[config.mk]
export PLATFORM = asap7
export DESIGN_NAME = data_cache
export DESIGN_NICKNAME = d
export VERILOG_FILES = /design/src/rtl/data_cache.sv
export SDC_FILE = /design/constraint.sdc
export NUM_CORES = 2
export LEC_CHECK = 0
export BUFFER_PORTS_ARGS = -buffer_cell BUFx2_ASAP7_75t_R
export CAP_MARGIN = 25
export CORE_UTILIZATION = 60
export CORNER = TC
export CTS_BUF_LIST = BUFx2_ASAP7_75t_R BUFx4_ASAP7_75t_R BUFx8_ASAP7_75t_R
export DETAILED_ROUTE_END_ITERATION = 12
export PLACE_DENSITY = 0.81
export SKIP_CTS_REPAIR_TIMING = 1
export SYNTH_ARGS = -nofsm -noshare
export SYNTH_HDL_FRONTEND = slang
export SYNTH_SLANG_ARGS = --single-unit
export TNS_END_PERCENT = 5
[constraint.sdc]
# times in ps, capacitances in fF
create_clock -name CLK -period 600 [get_ports CLK]
set_input_delay 60 -clock CLK [delete_from_list [all_inputs] [get_ports CLK]]
set_output_delay 60 -clock CLK [all_outputs]
set_load 2 [all_outputs]
[src/rtl/data_cache.sv]
// Direct-mapped, write-back, write-allocate L1 data cache for the MA stage.
// Hits finish in the request cycle; misses hold BUSYWAIT until the block is filled.
module data_cache #(
  parameter int INDEX_BITS  = 3,
  parameter int BLOCK_WORDS = 4
) (
  input  logic         CLK,
  input  logic         RESET,
  input  logic [1:0]   READ,
  input  logic [1:0]   WRITE,
  input  logic [31:0]  ADDR,
  input  logic [31:0]  DATA_IN,
  output logic [31:0]  DATA_OUT,
  output logic         BUSYWAIT,
  output logic         MEM_READ,
  output logic         MEM_WRITE,
  output logic [27:0]  MEM_ADDR,
  output logic [127:0] MEM_WRITEDATA,
  input  logic [127:0] MEM_READDATA,
  input  logic         MEM_BUSYWAIT
);

  localparam int SETS  = 1 << INDEX_BITS;
  localparam int TAG_W = 28 - INDEX_BITS;

  generate
    if (BLOCK_WORDS != 4) begin : g_bad_block
      $error("data_cache: BLOCK_WORDS must be 4");
    end
  endgenerate

  typedef enum logic [1:0] {
    S_IDLE      = 2'd0,
    S_WRITEBACK = 2'd1,
    S_ALLOCATE  = 2'd2,
    S_UPDATE    = 2'd3
  } state_e;

  // Handshake: a request (READ or WRITE non-zero) is accepted in the first
  // IDLE cycle with BUSYWAIT=0; the pipeline holds ADDR/READ/WRITE/DATA_IN
  // stable while BUSYWAIT=1. Toward memory, MEM_READ/MEM_WRITE stay high
  // until the first rising edge that sees MEM_BUSYWAIT=0.
  state_e                       state_q, state_d;
  logic [SETS-1:0]              valid_q, valid_d;
  logic [SETS-1:0]              dirty_q, dirty_d;
  logic [SETS-1:0][TAG_W-1:0]   tag_q, tag_d;
  logic [SETS-1:0][127:0]       data_q, data_d;
  logic [127:0]                 fill_q, fill_d;
  logic [31:0]                  data_out_q, data_out_d;
  logic                         mem_read_q, mem_read_d;
  logic                         mem_write_q, mem_write_d;
  logic [27:0]                  mem_addr_q, mem_addr_d;
  logic [127:0]                 mem_wdata_q, mem_wdata_d;

  logic [INDEX_BITS-1:0] idx;
  logic [TAG_W-1:0]      tag_in;
  logic [1:0]            wsel;
  logic                  hit;
  logic                  is_store;
  logic                  is_load;
  logic                  miss;
  logic [127:0]          cur_blk;
  logic [31:0]           cur_word;
  logic [31:0]           rd_data;
  logic [3:0]            be;
  logic [31:0]           wdata;
  logic [31:0]           merged_word;
  logic [127:0]          wr_blk;

  assign idx      = ADDR[3+INDEX_BITS:4];
  assign tag_in   = ADDR[31:4+INDEX_BITS];
  assign wsel     = ADDR[3:2];
  assign hit      = valid_q[idx] && (tag_q[idx] == tag_in);
  assign is_store = (WRITE != 2'b00);
  assign is_load  = !is_store && (READ != 2'b00);
  assign miss     = (is_store || is_load) && !hit;
  assign cur_blk  = data_q[idx];
  assign cur_word = cur_blk[{wsel, 5'b00000} +: 32];

  // Load data is zero-extended and right-aligned; ADDR bits below the access size are ignored.
  always_comb begin
    rd_data = 32'b0;
    case (READ)
      2'b01:   rd_data = {24'b0, cur_word[{ADDR[1:0], 3'b000} +: 8]};
      2'b10:   rd_data = {16'b0, cur_word[{ADDR[1], 4'b0000} +: 16]};
      2'b11:   rd_data = cur_word;
      default: rd_data = 32'b0;
    endcase
  end

  // Store data arrives right-aligned; replicate it across lanes and enable the target lanes.
  always_comb begin
    be    = 4'b0000;
    wdata = DATA_IN;
    case (WRITE)
      2'b01: begin
        be    = 4'b0001 << ADDR[1:0];
        wdata = {4{DATA_IN[7:0]}};
      end
      2'b10: begin
        be    = ADDR[1] ? 4'b1100 : 4'b0011;
        wdata = {2{DATA_IN[15:0]}};
      end
      2'b11: begin
        be    = 4'b1111;
        wdata = DATA_IN;
      end
      default: begin
        be    = 4'b0000;
        wdata = DATA_IN;
      end
    endcase
  end

  always_comb begin
    merged_word = cur_word;
    for (int b = 0; b < 4; b++) begin
      if (be[b]) merged_word[b*8 +: 8] = wdata[b*8 +: 8];
    end
    wr_blk = cur_blk;
    wr_blk[{wsel, 5'b00000} +: 32] = merged_word;
  end

  always_comb begin
    state_d     = state_q;
    valid_d     = valid_q;
    dirty_d     = dirty_q;
    tag_d       = tag_q;
    data_d      = data_q;
    fill_d      = fill_q;
    data_out_d  = data_out_q;
    mem_read_d  = mem_read_q;
    mem_write_d = mem_write_q;
    mem_addr_d  = mem_addr_q;
    mem_wdata_d = mem_wdata_q;
    case (state_q)
      S_IDLE: begin
        if (miss) begin
          if (valid_q[idx] && dirty_q[idx]) begin
            state_d     = S_WRITEBACK;
            mem_write_d = 1'b1;
            mem_addr_d  = {tag_q[idx], idx};
            mem_wdata_d = cur_blk;
          end else begin
            state_d    = S_ALLOCATE;
            mem_read_d = 1'b1;
            mem_addr_d = ADDR[31:4];
          end
        end else if (is_store) begin
          data_d[idx]  = wr_blk;
          dirty_d[idx] = 1'b1;
        end else if (is_load) begin
          data_out_d = rd_data;
        end
      end
      S_WRITEBACK: begin
        if (!MEM_BUSYWAIT) begin
          state_d     = S_ALLOCATE;
          mem_write_d = 1'b0;
          mem_wdata_d = 128'b0;
          mem_read_d  = 1'b1;
          mem_addr_d  = ADDR[31:4];
        end
      end
      S_ALLOCATE: begin
        if (!MEM_BUSYWAIT) begin
          state_d    = S_UPDATE;
          fill_d     = MEM_READDATA;
          mem_read_d = 1'b0;
          mem_addr_d = 28'b0;
        end
      end
      S_UPDATE: begin
        state_d      = S_IDLE;
        data_d[idx]  = fill_q;
        tag_d[idx]   = tag_in;
        valid_d[idx] = 1'b1;
        dirty_d[idx] = 1'b0;
      end
      default: state_d = S_IDLE;
    endcase
  end

  always_ff @(posedge CLK or negedge RESET) begin
    if (!RESET) begin
      state_q     <= S_IDLE;
      valid_q     <= '0;
      dirty_q     <= '0;
      data_out_q  <= 32'b0;
      mem_read_q  <= 1'b0;
      mem_write_q <= 1'b0;
      mem_addr_q  <= 28'b0;
      mem_wdata_q <= 128'b0;
    end else begin
      state_q     <= state_d;
      valid_q     <= valid_d;
      dirty_q     <= dirty_d;
      data_out_q  <= data_out_d;
      mem_read_q  <= mem_read_d;
      mem_write_q <= mem_write_d;
      mem_addr_q  <= mem_addr_d;
      mem_wdata_q <= mem_wdata_d;
    end
  end

  // Tag and data storage carry no reset; valid bits alone qualify them.
  always_ff @(posedge CLK) begin
    tag_q  <= tag_d;
    data_q <= data_d;
    fill_q <= fill_d;
  end

  // In reset the miss path must not raise BUSYWAIT, even with a request still applied.
  assign BUSYWAIT      = RESET && ((state_q != S_IDLE) || miss);
  assign DATA_OUT      = (RESET && (state_q == S_IDLE) && is_load && hit) ? rd_data : data_out_q;
  assign MEM_READ      = mem_read_q;
  assign MEM_WRITE     = mem_write_q;
  assign MEM_ADDR      = mem_addr_q;
  assign MEM_WRITEDATA = mem_wdata_q;

endmodule
; ---- Yosys cells after proc, flatten, opt, wreduce, memory -nomap -nowiden
; Cells that the tools add are included.
[op_classes]
add_sub_neg = 1
magnitude_cmp = 2
n_eq_ne = 17
shift = 6
muxes = 55
bitwise = 7
n_reduce_logical = 27
[op_table]
columns = operator, n
row1 = 1024-bit bitwise mux, 2
row2 = 1024-bit 2-to-1 mux, 2
row3 = 1024-bit one-hot mux with 2 select lines, 1
row4 = 128-bit 2-to-1 mux, 5
row5 = 128-bit binary-select mux with 3-bit select, 1
row6 = 128-bit demux with 3-bit select, 1
row7 = 128-bit one-hot mux with 2 select lines, 1
row8 = 200-bit bitwise mux, 1
row9 = 128-bit bitwise mux, 1
row10 = "32-bit by 9-bit variable shift with 128-bit output, first input constant", 1
row11 = 128-bit by 8-bit variable part select with 32-bit output, 1
row12 = 32-bit by 9-bit variable part select with 128-bit output, 1
row13 = 28-bit 2-to-1 mux, 4
row14 = 32-bit one-hot mux with 3 select lines, 1
row15 = 28-bit one-hot mux with 3 select lines, 1
row16 = 25-bit binary-select mux with 3-bit select, 1
row17 = 25-bit demux with 3-bit select, 1
row18 = 32-bit one-hot mux with 2 select lines, 1
row19 = 25-bit 2-to-1 mux, 2
row20 = 8-bit 2-to-1 mux, 6
row21 = 32-bit 2-to-1 mux, 1
row22 = 32-bit by 6-bit variable part select with 16-bit output, 1
row23 = 32-bit by 6-bit variable part select with 8-bit output, 1
row24 = 25-bit == test, 1
row25 = 31 further kinds, 76
[word_totals]
ff_bits = 1560
in_bits = 199
output_inout_bits = 191
word_cells = 140

; ---- Longest topological paths before layout
[logic_depth]
ltp_word = 10
ltp_mapped = 15
depth_no_buf = 9

; ---- Worst setup path before layout
; OpenSTA, ideal clock, no wires.
[synth_timing]
path_kind = in2out
startpoint = in ADDR[6]
endpoint = out DATA_OUT[10]
t_arrival_ps = 479.6
t_required_ps = 540.0
slack_ps = 60.4
path_stages = 12
cell_sequence = BUFx3 > BUFx6f > OA211x2 > OR3x1 > AO33x2 > OR5x1 > OR5x1 > OR4x1 > BUFx2 > NOR2x1 > BUFx3 > AOI21x1
[synth_via]
elab_chain_len = 6
word_cells_on_any_way = 13
cone_classes = eq/ne (1) / shift (2) / mux (8) / reduce/logical (2)
[synth_lines]
columns = element, line
row1 = start: declaration, 11  ; input logic [31:0] ADDR,
row2 = 128-bit binary-select mux with 3-bit select or 25-bit binary-select mux with 3-bit select (tied branches), "77, 73"
row3 = 128-bit 2-to-1 mux (not written as such) or 25-bit 2-to-1 mux (tied branches), "77, 73"
row4 = 128-bit by 8-bit variable part select with 32-bit output or 25-bit == test (tied branches), "78, 73"
row5 = 32-bit by 6-bit variable part select with 16-bit output or 1-bit logical AND (tied branches), "85, 73"
row6 = 32-bit one-hot mux with 3 select lines or 1-bit logical AND (tied branches), "83, 215"
row7 = 32-bit 2-to-1 mux *, 215  ; assign DATA_OUT = (RESET && (state_q == S_IDLE) && is_load && hit) ? rd_data : data_out_q;
row8 = end: declaration, 13  ; output logic [31:0] DATA_OUT,
; Mark *: on every way between the ends. The rest lies on a longest branch, timed or not. The select of a mux whose other input is x is not followed.

; ---- Worst setup path after layout
[layout_timing]
startpoint = reg tag_q[87] in the netlist's numbering
endpoint = out DATA_OUT[25]
[layout_via]
elab_chain_len = 6
[layout_lines]
columns = element, line
row1 = start: declaration, 46  ; logic [SETS-1:0][TAG_W-1:0] tag_q, tag_d;
row2 = start signal: assignment, 208  ; tag_q <= tag_d;
row3 = 25-bit binary-select mux with 3-bit select, 73  ; assign hit = valid_q[idx] && (tag_q[idx] == tag_in);
row4 = 25-bit 2-to-1 mux (not written as such), 73
row5 = 25-bit == test, 73
row6 = 1-bit logical AND, 73
row7 = 1-bit logical AND, 215
row8 = 32-bit 2-to-1 mux, 215
; No other way between the ends. The select of a mux whose other input is x is not followed.

==> metrics.md <==
| Metric | Value |
|---|---|
| Starting Density | 0.601 |
| Post-synthesis area per instance | ~0.13 sq um |
| First-pass GRT wire length | around 66,000 microns |
| Global route overflow | 0 |
| RSZ-0062 raised after global routing | true |
| Filler cell count | 10,919 |
| DRC Markers | 0 |
| Xor/xnor share of the synthesized area | 0.00218 |
| Root buffer cell | BUFx8 |
| Reg2reg setup slack | 32 ps |
| Post-Synthesis Cells | about 11,000 |
| Area of the multi-input gates | slightly below 900 sq um |
| P&R area growth vs syn | 11.2% |
| Post-synthesis sequential area ratio | 0.322 |
| Worst EP arrival | ~580 ps |
| Vias in the first global route | between 100k and 150k |
| Hold crit path type | in -> reg |
| M4 WL post-DR | 8670 microns |
| Final Setup Violations | 33 |
| Die height | 51.5 microns |
| WP buf/inv | 3 |
| Status | finished, violations left |
| Setup tns final | -1223 ps |
| Crit-path max FO | 12 |
| Compound-gate portion of the synthesized area | 0.446 |
| Dominant synthesized flop cell | DFFHQNx1 |
| TritonCTS clock tree | built |
| Placer congestion estimate | 0.675 |
| Chip width | between 50 and 60 microns |
| Most common cell after layout, fill and taps aside | OA21x2 |
| Routed wire per std cell | roughly 3.8 microns |
| Cell Count, Final, Fillers Out | roughly 13,000 |
| Drt first pass iters | 5 |
| Clk sink count | 1,560 |
| Max-cap check violation count | 0 |
| Adder-cell share of the synthesized area | 0 |
| TritonCTS buffer count | ~190 |
| Power density cells | approximately 9000 mW/mm^2 |
| Final instance area | between 0.0015 and 0.002 sq mm |
| Max transition margin | -0.0845 |
| Pin count of the biggest net entering global routing | 160 |
| Fin crit share | 1.07 |
| Worst-path clk slew | 16 ps |
| Wire length on M3 | about 23,000 microns |
| Crit Path Category | reg -> out |
| Largest family of logic cells by synthesized area | compound AO/OA/AOI/OAI gates |
| DR iter-0 viols | around 3,600 |
| Top Ports | ~400 |
| Distinct cells, synth | 46 |
| CP max-delay cell | DFFHQNx1 |
| Post-DRT Antenna Nets | 0 |
| Crit path largest cell delay | just over 60 ps |
| Netlist Area Pre-Place | 0.00147 sq mm |
| Crit path cell chain | NAND2x1 -> OA211x2 -> OR3x1 -> AO33x2 -> OR5x1 -> OR5x1 -> OR4x2 -> BUFx6f -> BUFx6f -> OA21x2 -> AOI21x1 -> BUFx2 |
| Measured slew at the worst slew-check pin | ~350 ps |
| Row Count | about 180 |
| DR vias | 121,704 |
| WL final | slightly below 50,000 microns |
| Critical Path RT | roughly 540 ps |
| Commonest non-fill, non-tap cells in the layout | OA21x2, DFFHQNx1, NAND2x1, AO21x1, BUFx2 |
| Synthesis-stage register bit count | roughly 1,600 |
| Die area | 0.00265 sq mm |
| Setup ws final | -43.1 ps |
| Peak VDD IR | 5.51 mV |
| Share of layout cells above drive strength 1 | 0.464 |
| Simple-gate share of the synthesized area | 0.148 |
| ANT cells | 0 |
| Placed wire-length estimate | approximately 34,000 microns |
| M2 WL | between 10,000 and 15,000 microns |
| Synthesis Warnings | 1 |
| GRT Total Usage | 0.204 |
| Clock latency on the worst-skew pair | ~130 ps |
| Final hold slack | roughly 11 ps |
| FFs w/ async S/R, synth | 0.133 |
| Placed Cells | about 12,000 |
| Port bufs | 389 |
| Crit-path leading delay family | simple AND/OR/NAND/NOR gates |
| Failing checks | slew limit, setup timing |
| Worst setup SP type | register |
| Peak Freq | 1.55 GHz |
| Max clock buf depth | 3 |
| Clk_skew | roughly 17 ps |
| Nets | about 12,000 |
| Core area | between 0.002 and 0.0025 sq mm |
| H-Tree Depth | 4 |
| Placed inst area | roughly 0.0015 sq mm |
| Final Hold Viols | 0 |
| Leakage power | 1590 nW |
| CP endpoint kind | primary output |
| Register Area | about 470 sq um |
| Max Slew Vio Count | 27 |
| Tmin final | 643 ps |
| Via/cell ratio | 9.56 |
==> sequential cells by signal, indices dropped and copies added (netlist names) <==
register and flops:
valid_q 8, state_q 2, MEM_ADDR 28, tag_q 200, fill_q 128, dirty_q 8, MEM_READ 1, MEM_WRITEDATA 128
data_out_q 32, data_q 1024, MEM_WRITE 1
==> cell type report <==
cell class,instances,area share
inverter,544,0.0146
sequential,1560,0.290
tie,208,0.00557
clock buffer,320,0.0296
multi-input combinational,7666,0.536
timing repair buffer,1941,0.113
clock inverter,35,0.00307
tap,458,0.00817
==> stage by stage <==
stage	worst slack [ps]	utilization	power [mW]
2_1_floorplan	60.4	-	10.2
3_3_place_gp	-8.77	0.631	11.4
3_5_place_dp	-9.52	0.631	11.6
4_1_cts	-68.0	0.653	14.2
5_1_grt	-56.0	0.669	14.9
6_report	-43.1	0.669	14.6
==> worst reg2reg max path: stages, from the launching register on <==
cell      delay (ps)
DFFHQNx1          62
NAND2x1           15
OA211x2           45
OR3x1             36
AO33x2            40
OR5x1             44
OR5x1             46
BUFx3             23
OR5x1             57
AND2x2            41
BUFx6f            34
BUFx6f            36
OA31x2            78
==> cell usage after synthesis (all sizes together) (18+ instances only) <==
| cell type | instances | area share |
|---|---|---|
| BUF | 1258 | 0.066 |
| OR4 | 145 | 0.010 |
| AO221 | 42 | 0.0042 |
| AND5 | 26 | 0.0021 |
| NAND2 | 1005 | 0.060 |
| AO22 | 18 | 0.0016 |
| OA31 | 777 | 0.12 |
| OA21 | 1592 | 0.11 |
| OR3 | 192 | 0.011 |
| NAND3 | 24 | 0.0026 |
| OA211 | 233 | 0.018 |
| AO21 | 985 | 0.059 |
| DFFHQN | 1352 | 0.27 |
| AND4 | 47 | 0.0033 |
| AOI21 | 342 | 0.027 |
| OAI21 | 756 | 0.060 |
| DFFASRHQN | 208 | 0.054 |
| OA33 | 53 | 0.0053 |
| AND2 | 416 | 0.025 |
| AO32 | 35 | 0.0028 |
| AOI22 | 56 | 0.0056 |
| AND3 | 134 | 0.0080 |
| OR2 | 72 | 0.0043 |
| OA222 | 47 | 0.0056 |
| OA22 | 149 | 0.015 |
| INV | 544 | 0.016 |
| OAI22 | 89 | 0.0088 |
| NOR2 | 338 | 0.020 |
==> kinds of logic after synthesis <==
logic type,count (synthesis)
AND/OR/NAND/NOR,2421
flip-flops,1560
AO/OA/AOI/OAI,5225
buffers and inverters,1802
XOR/XNOR,20
other,1
==> report_power, final <==
group,switching [mW],internal (mW)
sequential,0.722,4.36
clock,1.24,1.52
combinational,3.81,2.97
total,5.77,8.86
==> layer usage <==
| layer | vias up | GRT usage | part of all wire |
|---|---|---|---|
| M1 | 41374 | - | - |
| M2 | 65552 | 0.412 | 0.26 |
| M3 | 12637 | 0.404 | 0.47 |
| M4 | 1989 | 0.0874 | 0.18 |
| M5 | 126 | 0.0983 | 0.080 |
| M6 | 26 | 0.00344 | 0.0036 |
| M7 | - | 0.00495 | 0.0035 |
==> worst paths after layout <==
path | end | cells past startpoint | start
worst max-delay path | DATA_OUT[25] | 12 | tag_q[87]
worst min-delay path | fill_q[78] | 5 | MEM_READDATA[78]
worst max register to register | data_q[302] | 12 | tag_q[87]
worst min register to register | valid_q[5] | 1 | valid_q[5]
max in group asynchronous | MEM_WRITEDATA[110] | 6 | RESET
min in group asynchronous | MEM_ADDR[7] | 5 | RESET
Note: power is estimated with default switching activity, not from simulation.
